[src/rtl/can_bit_destuff_if.sv]
// CAN destuffer bus: sampler-side inputs plus destuffed outputs.
// master drives en/din/din_valid; slave (the destuffer) drives the rest.
interface can_bit_destuff_if #(
  parameter int CNT_W = 7
);
  logic             en;
  logic             din;
  logic             din_valid;
  logic             dout;
  logic             dout_valid;
  logic [CNT_W-1:0] bit_idx;
  logic             stuff_drop;
  logic             stuff_err;

  modport master (
    output en,
    output din,
    output din_valid,
    input  dout,
    input  dout_valid,
    input  bit_idx,
    input  stuff_drop,
    input  stuff_err
  );

  modport slave (
    input  en,
    input  din,
    input  din_valid,
    output dout,
    output dout_valid,
    output bit_idx,
    output stuff_drop,
    output stuff_err
  );
endinterface

[src/rtl/can_bit_destuff.sv]
// CAN bit destuffer: drops stuff bits, tags data bits with an index.
// Ports: clk, rst (sync, active-high), bus (en/din/din_valid in; dout/dout_valid/bit_idx/stuff_drop/stuff_err out).
module can_bit_destuff #(
  parameter int STUFF_LEN = 5,
  parameter int CNT_W     = 7
) (
  input logic              clk,
  input logic              rst,
  can_bit_destuff_if.slave bus
);

  localparam int RUN_W = $clog2(STUFF_LEN + 1);
  localparam logic [RUN_W-1:0] RUN_MAX = RUN_W'(STUFF_LEN);
  localparam logic [CNT_W-1:0] IDX_MAX = '1;

  typedef enum logic [1:0] {
    IDLE,
    FIRST,
    RUN,
    ERR
  } state_t;

  state_t           state_q, state_d;
  logic [RUN_W-1:0] run_q, run_d;
  logic             prev_q, prev_d;
  logic [CNT_W-1:0] idx_q, idx_d;

  logic             dout_q, dout_d;
  logic             dv_q, dv_d;
  logic [CNT_W-1:0] bidx_q, bidx_d;
  logic             drop_q, drop_d;
  logic             err_q, err_d;

  always_ff @(posedge clk) begin
    if (rst) begin
      state_q <= IDLE;
      run_q   <= '0;
      prev_q  <= 1'b0;
      idx_q   <= '0;
      dout_q  <= 1'b0;
      dv_q    <= 1'b0;
      bidx_q  <= '0;
      drop_q  <= 1'b0;
      err_q   <= 1'b0;
    end else begin
      state_q <= state_d;
      run_q   <= run_d;
      prev_q  <= prev_d;
      idx_q   <= idx_d;
      dout_q  <= dout_d;
      dv_q    <= dv_d;
      bidx_q  <= bidx_d;
      drop_q  <= drop_d;
      err_q   <= err_d;
    end
  end

  always_comb begin
    state_d = state_q;
    run_d   = run_q;
    prev_d  = prev_q;
    idx_d   = idx_q;
    dout_d  = 1'b0;
    dv_d    = 1'b0;
    bidx_d  = '0;
    drop_d  = 1'b0;
    err_d   = 1'b0;
    if (!bus.en) begin
      // en low wins over any coincident strobe
      state_d = IDLE;
      run_d   = '0;
      prev_d  = 1'b0;
      idx_d   = '0;
    end else begin
      unique case (state_q)
        IDLE: begin
          state_d = FIRST;
          run_d   = '0;
          prev_d  = 1'b0;
          idx_d   = '0;
        end
        FIRST: begin
          if (bus.din_valid) begin
            dout_d  = bus.din;
            dv_d    = 1'b1;
            bidx_d  = '0;
            prev_d  = bus.din;
            run_d   = RUN_W'(1);
            idx_d   = CNT_W'(1);
            state_d = RUN;
          end
        end
        RUN: begin
          if (bus.din_valid) begin
            if (run_q == RUN_MAX) begin
              if (bus.din != prev_q) begin
                // stuff bit opens the next run
                drop_d = 1'b1;
                prev_d = bus.din;
                run_d  = RUN_W'(1);
              end else begin
                err_d   = 1'b1;
                state_d = ERR;
              end
            end else begin
              if (bus.din == prev_q) begin
                run_d = run_q + RUN_W'(1);
              end else begin
                run_d  = RUN_W'(1);
                prev_d = bus.din;
              end
              dout_d = bus.din;
              dv_d   = 1'b1;
              bidx_d = idx_q;
              if (idx_q != IDX_MAX) begin
                idx_d = idx_q + CNT_W'(1);
              end
            end
          end
        end
        ERR: begin
        end
      endcase
    end
  end

  assign bus.dout       = dout_q;
  assign bus.dout_valid = dv_q;
  assign bus.bit_idx    = bidx_q;
  assign bus.stuff_drop = drop_q;
  assign bus.stuff_err  = err_q;

endmodule

[src/flat_wrapper.sv]
// flat-port wrapper written by rule: the top's interface ports become plain ports
module can_bit_destuff_flat 
#(
  parameter int STUFF_LEN = 5,
  parameter int CNT_W     = 7
)
  (clk, rst, bus_en, bus_din, bus_din_valid, bus_dout, bus_dout_valid, bus_bit_idx, bus_stuff_drop, bus_stuff_err);
  can_bit_destuff_if #(.CNT_W(CNT_W)) bus_i ();
  input logic clk;
  input logic rst;
  input wire logic [$bits(bus_i.en)-1:0] bus_en;
  input wire logic [$bits(bus_i.din)-1:0] bus_din;
  input wire logic [$bits(bus_i.din_valid)-1:0] bus_din_valid;
  output wire logic [$bits(bus_i.dout)-1:0] bus_dout;
  output wire logic [$bits(bus_i.dout_valid)-1:0] bus_dout_valid;
  output wire logic [$bits(bus_i.bit_idx)-1:0] bus_bit_idx;
  output wire logic [$bits(bus_i.stuff_drop)-1:0] bus_stuff_drop;
  output wire logic [$bits(bus_i.stuff_err)-1:0] bus_stuff_err;
  assign bus_i.en = bus_en;
  assign bus_i.din = bus_din;
  assign bus_i.din_valid = bus_din_valid;
  assign bus_dout = bus_i.dout;
  assign bus_dout_valid = bus_i.dout_valid;
  assign bus_bit_idx = bus_i.bit_idx;
  assign bus_stuff_drop = bus_i.stuff_drop;
  assign bus_stuff_err = bus_i.stuff_err;
  can_bit_destuff #(.STUFF_LEN(STUFF_LEN), .CNT_W(CNT_W)) u_core (.clk(clk), .rst(rst), .bus(bus_i));
endmodule
[config.mk]
export PLATFORM = asap7
export DESIGN_NAME = can_bit_destuff_flat
export DESIGN_NICKNAME = d
export VERILOG_FILES = /design/src/rtl/can_bit_destuff_if.sv /design/src/rtl/can_bit_destuff.sv /design/src/flat_wrapper.sv
export SDC_FILE = /design/constraint.sdc
export NUM_CORES = 1
export LEC_CHECK = 0
export ABC_AREA = 0
export BUFFER_PORTS_ARGS = -buffer_cell BUFx2_ASAP7_75t_R
export CAP_MARGIN = 0
export CORE_ASPECT_RATIO = 1.5
export CORE_UTILIZATION = 54
export CORNER = TC
export CTS_BUF_LIST = BUFx8_ASAP7_75t_R
export CTS_CLUSTER_SIZE = 24
export DETAILED_ROUTE_END_ITERATION = 8
export GPL_ROUTABILITY_DRIVEN = 0
export GPL_TIMING_DRIVEN = 0
export HOLD_SLACK_MARGIN = 12.0
export PLACE_DENSITY = 0.85
export SYNTH_ARGS = -nofsm -noshare
export SYNTH_HDL_FRONTEND = slang
export SYNTH_SLANG_ARGS = --single-unit
[constraint.sdc]
# times in ps, capacitances in fF
create_clock -name clk -period 240 [get_ports clk]
set_input_delay 12 -clock clk [delete_from_list [all_inputs] [get_ports clk]]
set_output_delay 12 -clock clk [all_outputs]
set_load 1 [all_outputs]
* Word-level counts from Yosys, hierarchy flattened
Index checks and enable logic that the tools add are counted.
** Storage, ports and cells
- Bits in registers :: 24
- Output and inout bits :: 11
- Logic and storage cells :: 70
** Operators by class
- Add/subtract/negate cells :: 2
- Equal/unequal tests :: 14
- Mux-type cells :: 32
- Bitwise operators :: 4
- Reductions and logical operators :: 9
** Operator list (number)
- $mux W7 :: 4
- $pmux W7 S3 :: 1
- $mux W3 :: 5
- $reduce_and A5 Y1 :: 3
- $mux W1 :: 13
- $reduce_or A5 Y1 :: 2
- $pmux W3 S3 :: 1
- $mux W2 :: 4
- $ne A2 B2 Y1 const B :: 4
- $add A7 B1 Y7 const B :: 1
- $ne A7 B7 Y1 const B :: 1
- $pmux W2 S3 :: 1
- $ne A2 B1 Y1 const B :: 2
- $not A1 Y1 :: 4
- $pmux W1 S2 :: 2
- $reduce_and A4 Y1 :: 1
- $add A3 B1 Y3 const B :: 1
- $eq A3 B3 Y1 const B :: 1
- $ne A3 B2 Y1 const B :: 1
- $ne A3 B3 Y1 const B :: 1
- $pmux W1 S3 :: 1
- $reduce_bool A3 Y1 :: 1
- $eq A2 B1 Y1 const B :: 1
- $eq A2 B2 Y1 const B :: 1
- other kinds (4) :: 4

* Depth between registers and ports, before layout
Gate-level depths: netlist of run 1.
- Depth after elaboration :: 5
- Depth in mapped cells :: 6

* Worst setup path after synthesis of run 1
OpenSTA, ideal clock, no wires.
- Path type :: register -> register
- From :: reg u_core.idx_q[0]
- To :: reg u_core.idx_q[2]
- Setup time :: 6.3 ps
- Arrival :: 255.0 ps
- Data required time :: 233.7 ps
- Path slack :: -21.3 ps
- Cell stages (with the launch flop) :: 6
- Path buffers :: 1
- Clock period less this slack :: 261.3 ps
- Path through :: DFFHQNx1 -> BUFx6f -> OR5x1 -> OR5x1 -> OA211x2 -> AO32x1
** Between the ends
- Word-level cells in the longest chain between the ends :: 5
** Ends and longest elaborated chain
- start: declaration :: RTL line can_bit_destuff.sv:26 : logic [CNT_W-1:0] idx_q, idx_d;
- start signal: assignment :: RTL line can_bit_destuff.sv:49 : idx_q <= idx_d;
- $add A7 B1 Y7 :: RTL line can_bit_destuff.sv:116 : idx_d = idx_q + CNT_W'(1);
- $mux W7 :: RTL line can_bit_destuff.sv:115 : if (idx_q != IDX_MAX) begin
- $mux W7 :: RTL line can_bit_destuff.sv:95 : if (run_q == RUN_MAX) begin
- $mux W7 :: RTL line can_bit_destuff.sv:94 : if (bus.din_valid) begin
- $pmux W7 S3 :: RTL line can_bit_destuff.sv:75 : unique case (state_q)
Parallel ways exist; a longest one is shown, timed or not. The select of a mux whose other input is x is not followed.
A chain may end at the register's enable or synchronous reset.

* Worst setup path after layout of run 1
- From :: reg u_core.idx_q[2]
- To :: reg u_core.idx_q[3]
Same word-level chain as after synthesis.

==> metrics.txt, run 1 <==
maxcap violations=0; H-tree levels=1; Post-Syn Area=19.2 sq um; Tcrit/Tclk final=104%; P_leak=20.0 nW; router iterations before antenna repair=2; Cell variety after synth=31; # setup viols final=3; Placed Area=21.8 sq um; final wirelength=346 um; clock sink count=24; fin worst setup slack=-10.1 ps; drt initial violations=26; post-synthesis sequential area ratio=36.5%; Reg clk slew, reported paths=16 ps; Switching Fraction=22.2%; # IOs=16; worst hold slack=15.0 ps; Internal=0.174 mW; vias in the first global route=1370; antenna cell count=0; Max FO, Critical Path=4; Rows=26; CP endpoint kind=flop; Setup Skew=1.85 ps; All-Layer GR Usage=6.83%; Die H=9.30 um; CTS tree=done; Max Fclk=4000 MHz; vias per std cell=6.50; worst hold path class=primary input to flop; Chip Width=6.87 um; sw power=0.0496 mW; Seq pwr share=54.1%; Nets=181; Reg area=7.00 sq um; Setup WS pre-CTS=-33.2 ps; Port Buf Inserts=15; Cell Chain, Critical Path=OR5x1 -> OR5x1 -> OA211x2 -> AO32x1; #FFs+latches synth=24; Worst setup SP type=flop; HPWL after DPL=263 um; RSZ-0062 raised after global routing=true; clk buf depth=2; Synth area leader=DFFHQNx1; largest stage delay on the critical path=65 ps; Ys Warns=1; Worst Path Required=282 ps; top cells by area, synth=DFFHQNx1 (37%), OA211x2 (6.1%), OA21x2 (5.9%), INVx1 (5.7%), NOR2x1 (4.6%); first-pass GRT wire length=578 um; Area growth syn-to-layout=20.1%; post-route ant nets=0; power share of the clock group=34.7%; fill cell count=179; routed vias=1469; TritonCTS buffer count=3; most used flip-flop cell after synthesis=DFFHQNx1; DR WL/cell=1.53 um; Initial Utilization=56.8%; Worst Tran Pin Value=66.3 ps; worst skew pair latency=45 ps; total gr overflow=0; syn_nets=154; Syn Area/Cell=0.129 sq um; root buffer cell=BUFx8; largest net degree at the start of global routing=13; Final Max Tran Viols=0; total chip power=0.223 mW; fin crit period=250 ps; Slew HR=79.3%; most frequent cells in the layout=INVx1 (24), DFFHQNx1 (24), BUFx2 (23); CP dominant cell by count=OR5x1; Critical Path AT=292 ps; failing checks=negative setup slack; power share of the combinational group=11.2%; layout cell share with drive strength beyond 1=41.4%; synthesized netlist cell count=149; core area=33.7 sq um; asr flop ratio synth=0%; die area=63.8 sq um; worst setup path category=flop to flop; Fin. Hold Viols=0; Multi-input gate area=10.7 sq um; CP max stage cell=DFFHQNx1; drt drc=0; Power per Cell Area=9710 nW/um^2; Final Cell Area=23.0 sq um; top cell type's share of synthesized area=36.5%; status=finished, violations left; peak supply drop=0.00451 V
## power groups by stage
stage | Clock [mW] | Sequential [mW] | Combinational (mW)
after detailed placement | 0 | 0.125 | 0.0236
after global placement | 0 | 0.125 | 0.0234
after CTS | 0.0776 | 0.121 | 0.0250
after floorplan | 0 | 0.125 | 0.0196
after global routing | 0.0807 | 0.121 | 0.0260
final | 0.0775 | 0.121 | 0.0251
## cells in the mapped netlist (3+ instances only)
library cell	count
INVx1	25
BUFx2	6
AND4x1	3
NOR2x1	10
OA31x2	4
NAND2x1	5
AO32x1	3
AO221x1	4
AND3x1	7
OR3x1	3
AND5x1	3
OA21x2	11
AO21x1	5
DFFHQNx1	24
OA211x2	10
AND2x2	6
## worst paths after layout
check | end | startpoint | depth (start not counted) | slack [ps]
min reg2reg | u_core.bus.bit_idx[4]$_SDFF_PP0_ | u_core.idx_q[4]$_SDFFE_PP0P_ | 1 | 60
min | u_core.bus.dout_valid$_SDFF_PP0_ | bus_din_valid | 3 | 15
max reg2reg | u_core.idx_q[3]$_SDFFE_PP0P_ | u_core.idx_q[2]$_SDFFE_PP0P_ | 4 | -10
max | u_core.idx_q[3]$_SDFFE_PP0P_ | u_core.idx_q[2]$_SDFFE_PP0P_ | 4 | -10
## metal layers
metal / up-vias / GRT usage, % / wire length, um
M4: 17 / 1.01 / 25
M7: - / 0 / 0
M3: 94 / 15.8 / 194
M2: 776 / 13.1 / 111
M6: 0 / 0 / 0
M5: 0 / 2.84 / 15
M1: 582 / - / -
## state kept, by name, summed over array words and instances (netlist names)
| name | count |
|---|---|
| u_core.bus.bit_idx | 7 |
| u_core.idx_q | 7 |
| u_core.run_q | 3 |
| u_core.state_q | 2 |
| u_core.bus.dout | 1 |
| u_core.bus.dout_valid | 1 |
| u_core.bus.stuff_drop | 1 |
| u_core.bus.stuff_err | 1 |
| u_core.prev_q | 1 |
## through the flow
step | instances | TNS [ps] | util (%)
2_1_floorplan | 149 | -73.2 | -
3_3_place_gp | 216 | -139 | 64.6
6_report | 226 | -28.7 | 68.2
5_1_grt | 226 | -37.4 | 68.2
4_1_cts | 226 | -35.6 | 67.9
3_5_place_dp | 216 | -152 | 64.6
## kinds of logic (layout without fill, tap and decap cells)
| family | after synthesis | after routing | share of synthesized area, % |
|---|---|---|---|
| compound gates | 45 | 45 | 29.9 |
| simple gates | 45 | 45 | 22.5 |
| buf+inv | 32 | 57 | 8.75 |
| flops | 24 | 24 | 36.5 |
| xor+xnor | 2 | 2 | 1.67 |
| fa+ha+maj | 1 | 1 | 0.684 |
## layout make-up
class | count | area share (%)
repair buffers | 23 | 7.54
clock buffers | 3 | 2.28
inverters | 25 | 4.81
plain buffers | 6 | 2.03
well taps | 52 | 6.59
flip-flops and latches | 24 | 30.4
multi-input cells | 93 | 46.4
## critical path: cells and delay by family (launching register included)
kind	cells	cell delay, ps
AND/OR/NAND/NOR	2	106
AO/OA/AOI/OAI	2	75
flip-flops	1	65
## repair_timing
action,4_1_cts,5_1_grt
endpoints found under the hold margin,3,0
setup endpoints to repair,7,8
hold buffers,4,0
cloned,0,0
resized for setup,1,1
pin swaps,2,1
setup buffers,3,1
(Power assumes the default switching activity.)
==> run 2: changes to the inputs <==
CORE_UTILIZATION = 60   (was 54)
PLACE_DENSITY = 0.89   (was 0.85)
clock period = 286 ps   (was 240 ps; I/O delays follow)
==> run 2 against run 1 <==
The run now ends clean. Sequential share of layout area grew 0.55 points. Sequential cell count is the same. Clock power is 11% lower. Via count fell by 1.5%. Critical path depth increased by 1. Maximum frequency down 11%. Count of clock-buffer cells in the layout did not move. Register-to-register slack improved by 14 ps. Design area down 1.8%. Critical path type unchanged.
==> metrics.txt, run 2 (same netlist as run 1, synthesis figures left out) <==
die area=59.0 sq um; total chip power=0.192 mW; TritonCTS buffer count=3; largest net degree at the start of global routing=15; Setup Skew=1.87 ps; Slew HR=79.0%; Worst setup SP type=flop; clk buf depth=2; Setup WS pre-CTS=11.9 ps; Chip Width=6.62 um; post-route ant nets=0; total gr overflow=0; H-tree levels=1; core area=30.6 sq um; P_leak=19.4 nW; Final Max Tran Viols=0; layout cell share with drive strength beyond 1=39.5%; vias in the first global route=1402; DR WL/cell=1.67 um; status=completed; Area growth syn-to-layout=17.9%; first-pass GRT wire length=601 um; routed vias=1447; Power per Cell Area=8480 nW/um^2; CP endpoint kind=flop; antenna cell count=0; worst skew pair latency=46 ps; Placed Area=21.7 sq um; router iterations before antenna repair=4; Worst Path Required=327 ps; Initial Utilization=62.6%; # IOs=16; final wirelength=371 um; root buffer cell=BUFx8; fin crit period=282 ps; worst hold path class=primary input to flop; clock sink count=24; Nets=178; Rows=25; maxcap violations=0; CTS resizes=0; peak supply drop=0.00396 V; drt drc=0; Tcrit/Tclk final=98.8%; Max Fclk=3540 MHz; # setup viols final=0; Worst Tran Pin Value=67.3 ps; RSZ-0062 raised after global routing=false; Die H=8.92 um; CTS tree=done; HPWL after DPL=292 um; Port Buf Inserts=15; fill cell count=149; Final Cell Area=22.6 sq um; Fin. Hold Viols=0; Critical Path AT=324 ps; Max FO, Critical Path=8; Reg clk slew, reported paths=17 ps; most frequent cells in the layout=INVx1 (25), BUFx2 (25), DFFHQNx1 (24); vias per std cell=6.52; All-Layer GR Usage=8.13%; drt initial violations=36; Fin Setup TNS=0 ps; fin worst setup slack=3.53 ps; worst setup path category=flop to flop
-- run 2: cell count changes in the layout (fill, tap and decap cells not counted), sizes merged --
| cell | previous run | this run |
|---|---|---|
| INV | 25 | 26 |
| BUF | 32 | 29 |
-- run 2: through the flow --
stage,utilization [%],hold WS (ps),cells
global placement,71.0,42.4,214
finish,73.9,16.9,222
floorplan,-,16.4,149
global route,73.9,17.0,222
CTS,73.9,16.0,222
detailed placement,71.0,43.6,214
-- run 2: layer usage --
| layer | vias up | wire [um] | global-route usage (%) |
|---|---|---|---|
| M3 | 86 | 226 | 20.8 |
| M5 | 0 | 11 | 2.73 |
| M7 | - | 0 | 0 |
| M6 | 0 | 0 | 0 |
| M4 | 18 | 25 | 1.75 |
| M1 | 577 | - | - |
| M2 | 766 | 108 | 13.1 |
-- run 2: final cells by class --
cell class	instances	area, sq um	share of cell area (%)
Multi-Input combinational cell	93	10.5	46.4
Sequential cell	24	7.00	30.9
Tap cell	50	1.46	6.45
Timing Repair Buffer	19	1.39	6.13
Inverter	25	1.09	4.84
Buffer	7	0.583	2.58
Clock buffer	3	0.525	2.32
Clock inverter	1	0.0729	0.322
-- run 2: final timing paths --
path | from | slack [ps] | end | depth (start not counted)
setup reg to reg | u_core.idx_q[0]$_SDFFE_PP0P_ | 4 | u_core.idx_q[2]$_SDFFE_PP0P_ | 5
hold reg to reg | u_core.idx_q[4]$_SDFFE_PP0P_ | 63 | u_core.bus.bit_idx[4]$_SDFF_PP0_ | 1
setup / recovery | u_core.idx_q[0]$_SDFFE_PP0P_ | 4 | u_core.idx_q[2]$_SDFFE_PP0P_ | 5
hold / removal | bus_din_valid | 17 | u_core.bus.stuff_err$_SDFF_PP0_ | 3
-- run 2: report_power, final --
| group | internal, mW | switching, mW |
|---|---|---|
| clock network | 0.0373 | 0.0320 |
| logic | 0.00939 | 0.0119 |
| registers | 0.100 | 0.000877 |
| total | 0.147 | 0.0447 |
-- run 2: timing repair --
| item | 4_1_cts | 5_1_grt |
|---|---|---|
| endpoints found under the setup margin | 0 | 0 |
| hold buffers | 4 | 0 |
| hold endpoints to repair | 3 | 0 |
| setup buffers | 0 | 0 |
-- run 2: critical path: stages (launching register included) --
cell and delay, ps:
DFFHQNx1 54, BUFx6f 25, OR5x1 62, OR5x1 58, OA211x2 43, AO32x1 33
==> run 3: changes to the inputs <==
PLACE_DENSITY = default   (was 0.89)
PLACE_DENSITY_LB_ADDON = 0.05   (was default)
==> run 3 against run 2 <==
Worst hold slack got worse by 0.51 ps. Non-clock buffer count did not move. Combinational power barely moved. Register-to-register slack barely moved. Via count fell by 1.2%. Clock power fell by 6.9%. Design area fell by 0.32%. Sequential share of layout area rose by 0.10 points. Power fell by 2.6%.
==> metrics.txt, run 3 (same netlist as run 1, synthesis figures left out) <==
Nets=178; Final Max Tran Viols=0; Cell Chain, Critical Path=OR5x1 -> OR5x1 -> OA211x2 -> AO32x1; setup bufs post-CTS=0; vias per std cell=6.47; Max Fclk=3550 MHz; Register-to-Register Setup Slack=5 ps; # setup viols final=0; Worst Path Required=327 ps; worst hold slack=16.4 ps; clock sink count=24; CP dominant cell by count=OR5x1; largest stage delay on the critical path=72 ps; Setup Skew=2.21 ps; Min-Delay Path Depth=3; worst hold endpoint=u_core.bus.dout_valid$_SDFF_PP0_; antenna cell count=0; worst hold path class=primary input to flop; die area=59.0 sq um; layout cell share with drive strength beyond 1=39.2%; core area=30.6 sq um; post-route ant nets=0; Reg clk slew, reported paths=17 ps; most frequent cells in the layout=INVx1 (25), BUFx2 (25), DFFHQNx1 (24); vias in the first global route=1417; largest net degree at the start of global routing=13; drt initial violations=39; Initial Utilization=62.6%; clk buf depth=2; Fin. Hold Viols=0; Worst setup SP type=flop; Port Buf Inserts=15; Power per Cell Area=8290 nW/um^2; root buffer cell=BUFx8; fin crit period=281 ps; drt drc=0; Die H=8.92 um; CTS tree=done; H-tree levels=1; CTS resizes=0; DR WL/cell=1.63 um; peak supply drop=0.00329 V; fin worst setup slack=4.70 ps; Max FO, Critical Path=6; routed vias=1430; RSZ-0062 raised after global routing=false; R2R depth=4; TritonCTS buffer count=3; All-Layer GR Usage=7.98%; Tcrit/Tclk final=98.4%; router iterations before antenna repair=4; maxcap violations=0; P_leak=19.3 nW; # IOs=16; worst skew pair latency=46 ps; Worst Tran Pin Value=68.6 ps; final wirelength=361 um; RR Endpoint=u_core.idx_q[4]$_SDFFE_PP0P_; HPWL after DPL=280 um; status=completed; CP endpoint kind=flop; CP max stage cell=DFFHQNx1; hold_sp=bus_din_valid; Critical Path AT=322 ps; total gr overflow=0; first-pass GRT wire length=595 um; Setup WS pre-CTS=9.93 ps; Fin Setup TNS=0 ps; Slew HR=78.6%; worst r2r src=u_core.idx_q[1]$_SDFFE_PP0P_; worst setup path category=flop to flop; Area growth syn-to-layout=17.6%; Rows=25; Chip Width=6.62 um
-- run 3: changes by cell type in the layout (fill, tap and decap cells not counted) --
| cell | change |
|---|---|
| INVx3 | -1 |
-- run 3: critical path: cells and delay by family (launching register included) --
| family | cells | cell delay, ps |
|---|---|---|
| AO/OA/AOI/OAI | 2 | 77 |
| flip-flops | 1 | 72 |
| AND/OR/NAND/NOR | 2 | 127 |
-- run 3: layout make-up --
type | instances | area [sq um]
Inverter | 25 | 1.09
Sequential cell | 24 | 7.00
Fill cell | 161 | 8.08
Multi-Input combinational cell | 93 | 10.5
Timing Repair Buffer | 19 | 1.39
Clock buffer | 3 | 0.525
Tap cell | 50 | 1.46
Buffer | 7 | 0.583
-- run 3: worst max-delay path by stage --
stage,endpoint,slack [ps],from
5_1_grt,u_core.idx_q[4]$_SDFFE_PP0P_,3,u_core.idx_q[1]$_SDFFE_PP0P_
4_1_cts,u_core.idx_q[4]$_SDFFE_PP0P_,7,u_core.idx_q[1]$_SDFFE_PP0P_
3_3_place_gp,u_core.idx_q[4]$_SDFFE_PP0P_,12,u_core.idx_q[1]$_SDFFE_PP0P_
3_5_place_dp,u_core.idx_q[4]$_SDFFE_PP0P_,10,u_core.idx_q[0]$_SDFFE_PP0P_
6_report,u_core.idx_q[4]$_SDFFE_PP0P_,5,u_core.idx_q[1]$_SDFFE_PP0P_
2_1_floorplan,u_core.idx_q[2]$_SDFFE_PP0P_,25,u_core.idx_q[0]$_SDFFE_PP0P_
-- run 3: per-layer routing --
metal	GRT usage, %	vias to the layer above	routed length, um
M1	-	576	-
M2	13.3	765	105
M3	19.8	75	216
M4	1.89	14	26
M5	2.80	0	11
M6	0	0	0
M7	0	-	0
-- run 3: what timing repair did --
item                                    CTS  global route
endpoints found under the setup margin    0             0
hold buffers                              4             0
endpoints found under the hold margin     3             0
-- run 3: through the flow --
step / power (mW) / area (sq um) / instances / utilization [%]
floorplan: 0.121 / 19.2 / 149 / -
global placement: 0.124 / 21.7 / 214 / 71.0
detailed placement: 0.125 / 21.7 / 214 / 71.0
CTS: 0.187 / 22.5 / 221 / 73.6
global route: 0.190 / 22.5 / 221 / 73.6
finish: 0.187 / 22.5 / 221 / 73.6
-- run 3: report_power, final --
group	internal, mW	switching [mW]	leakage, nW
clock network	0.0359	0.0286	0.716
logic	0.00939	0.0116	13.4
registers	0.101	0.000841	5.26
total	0.146	0.0410	19.3
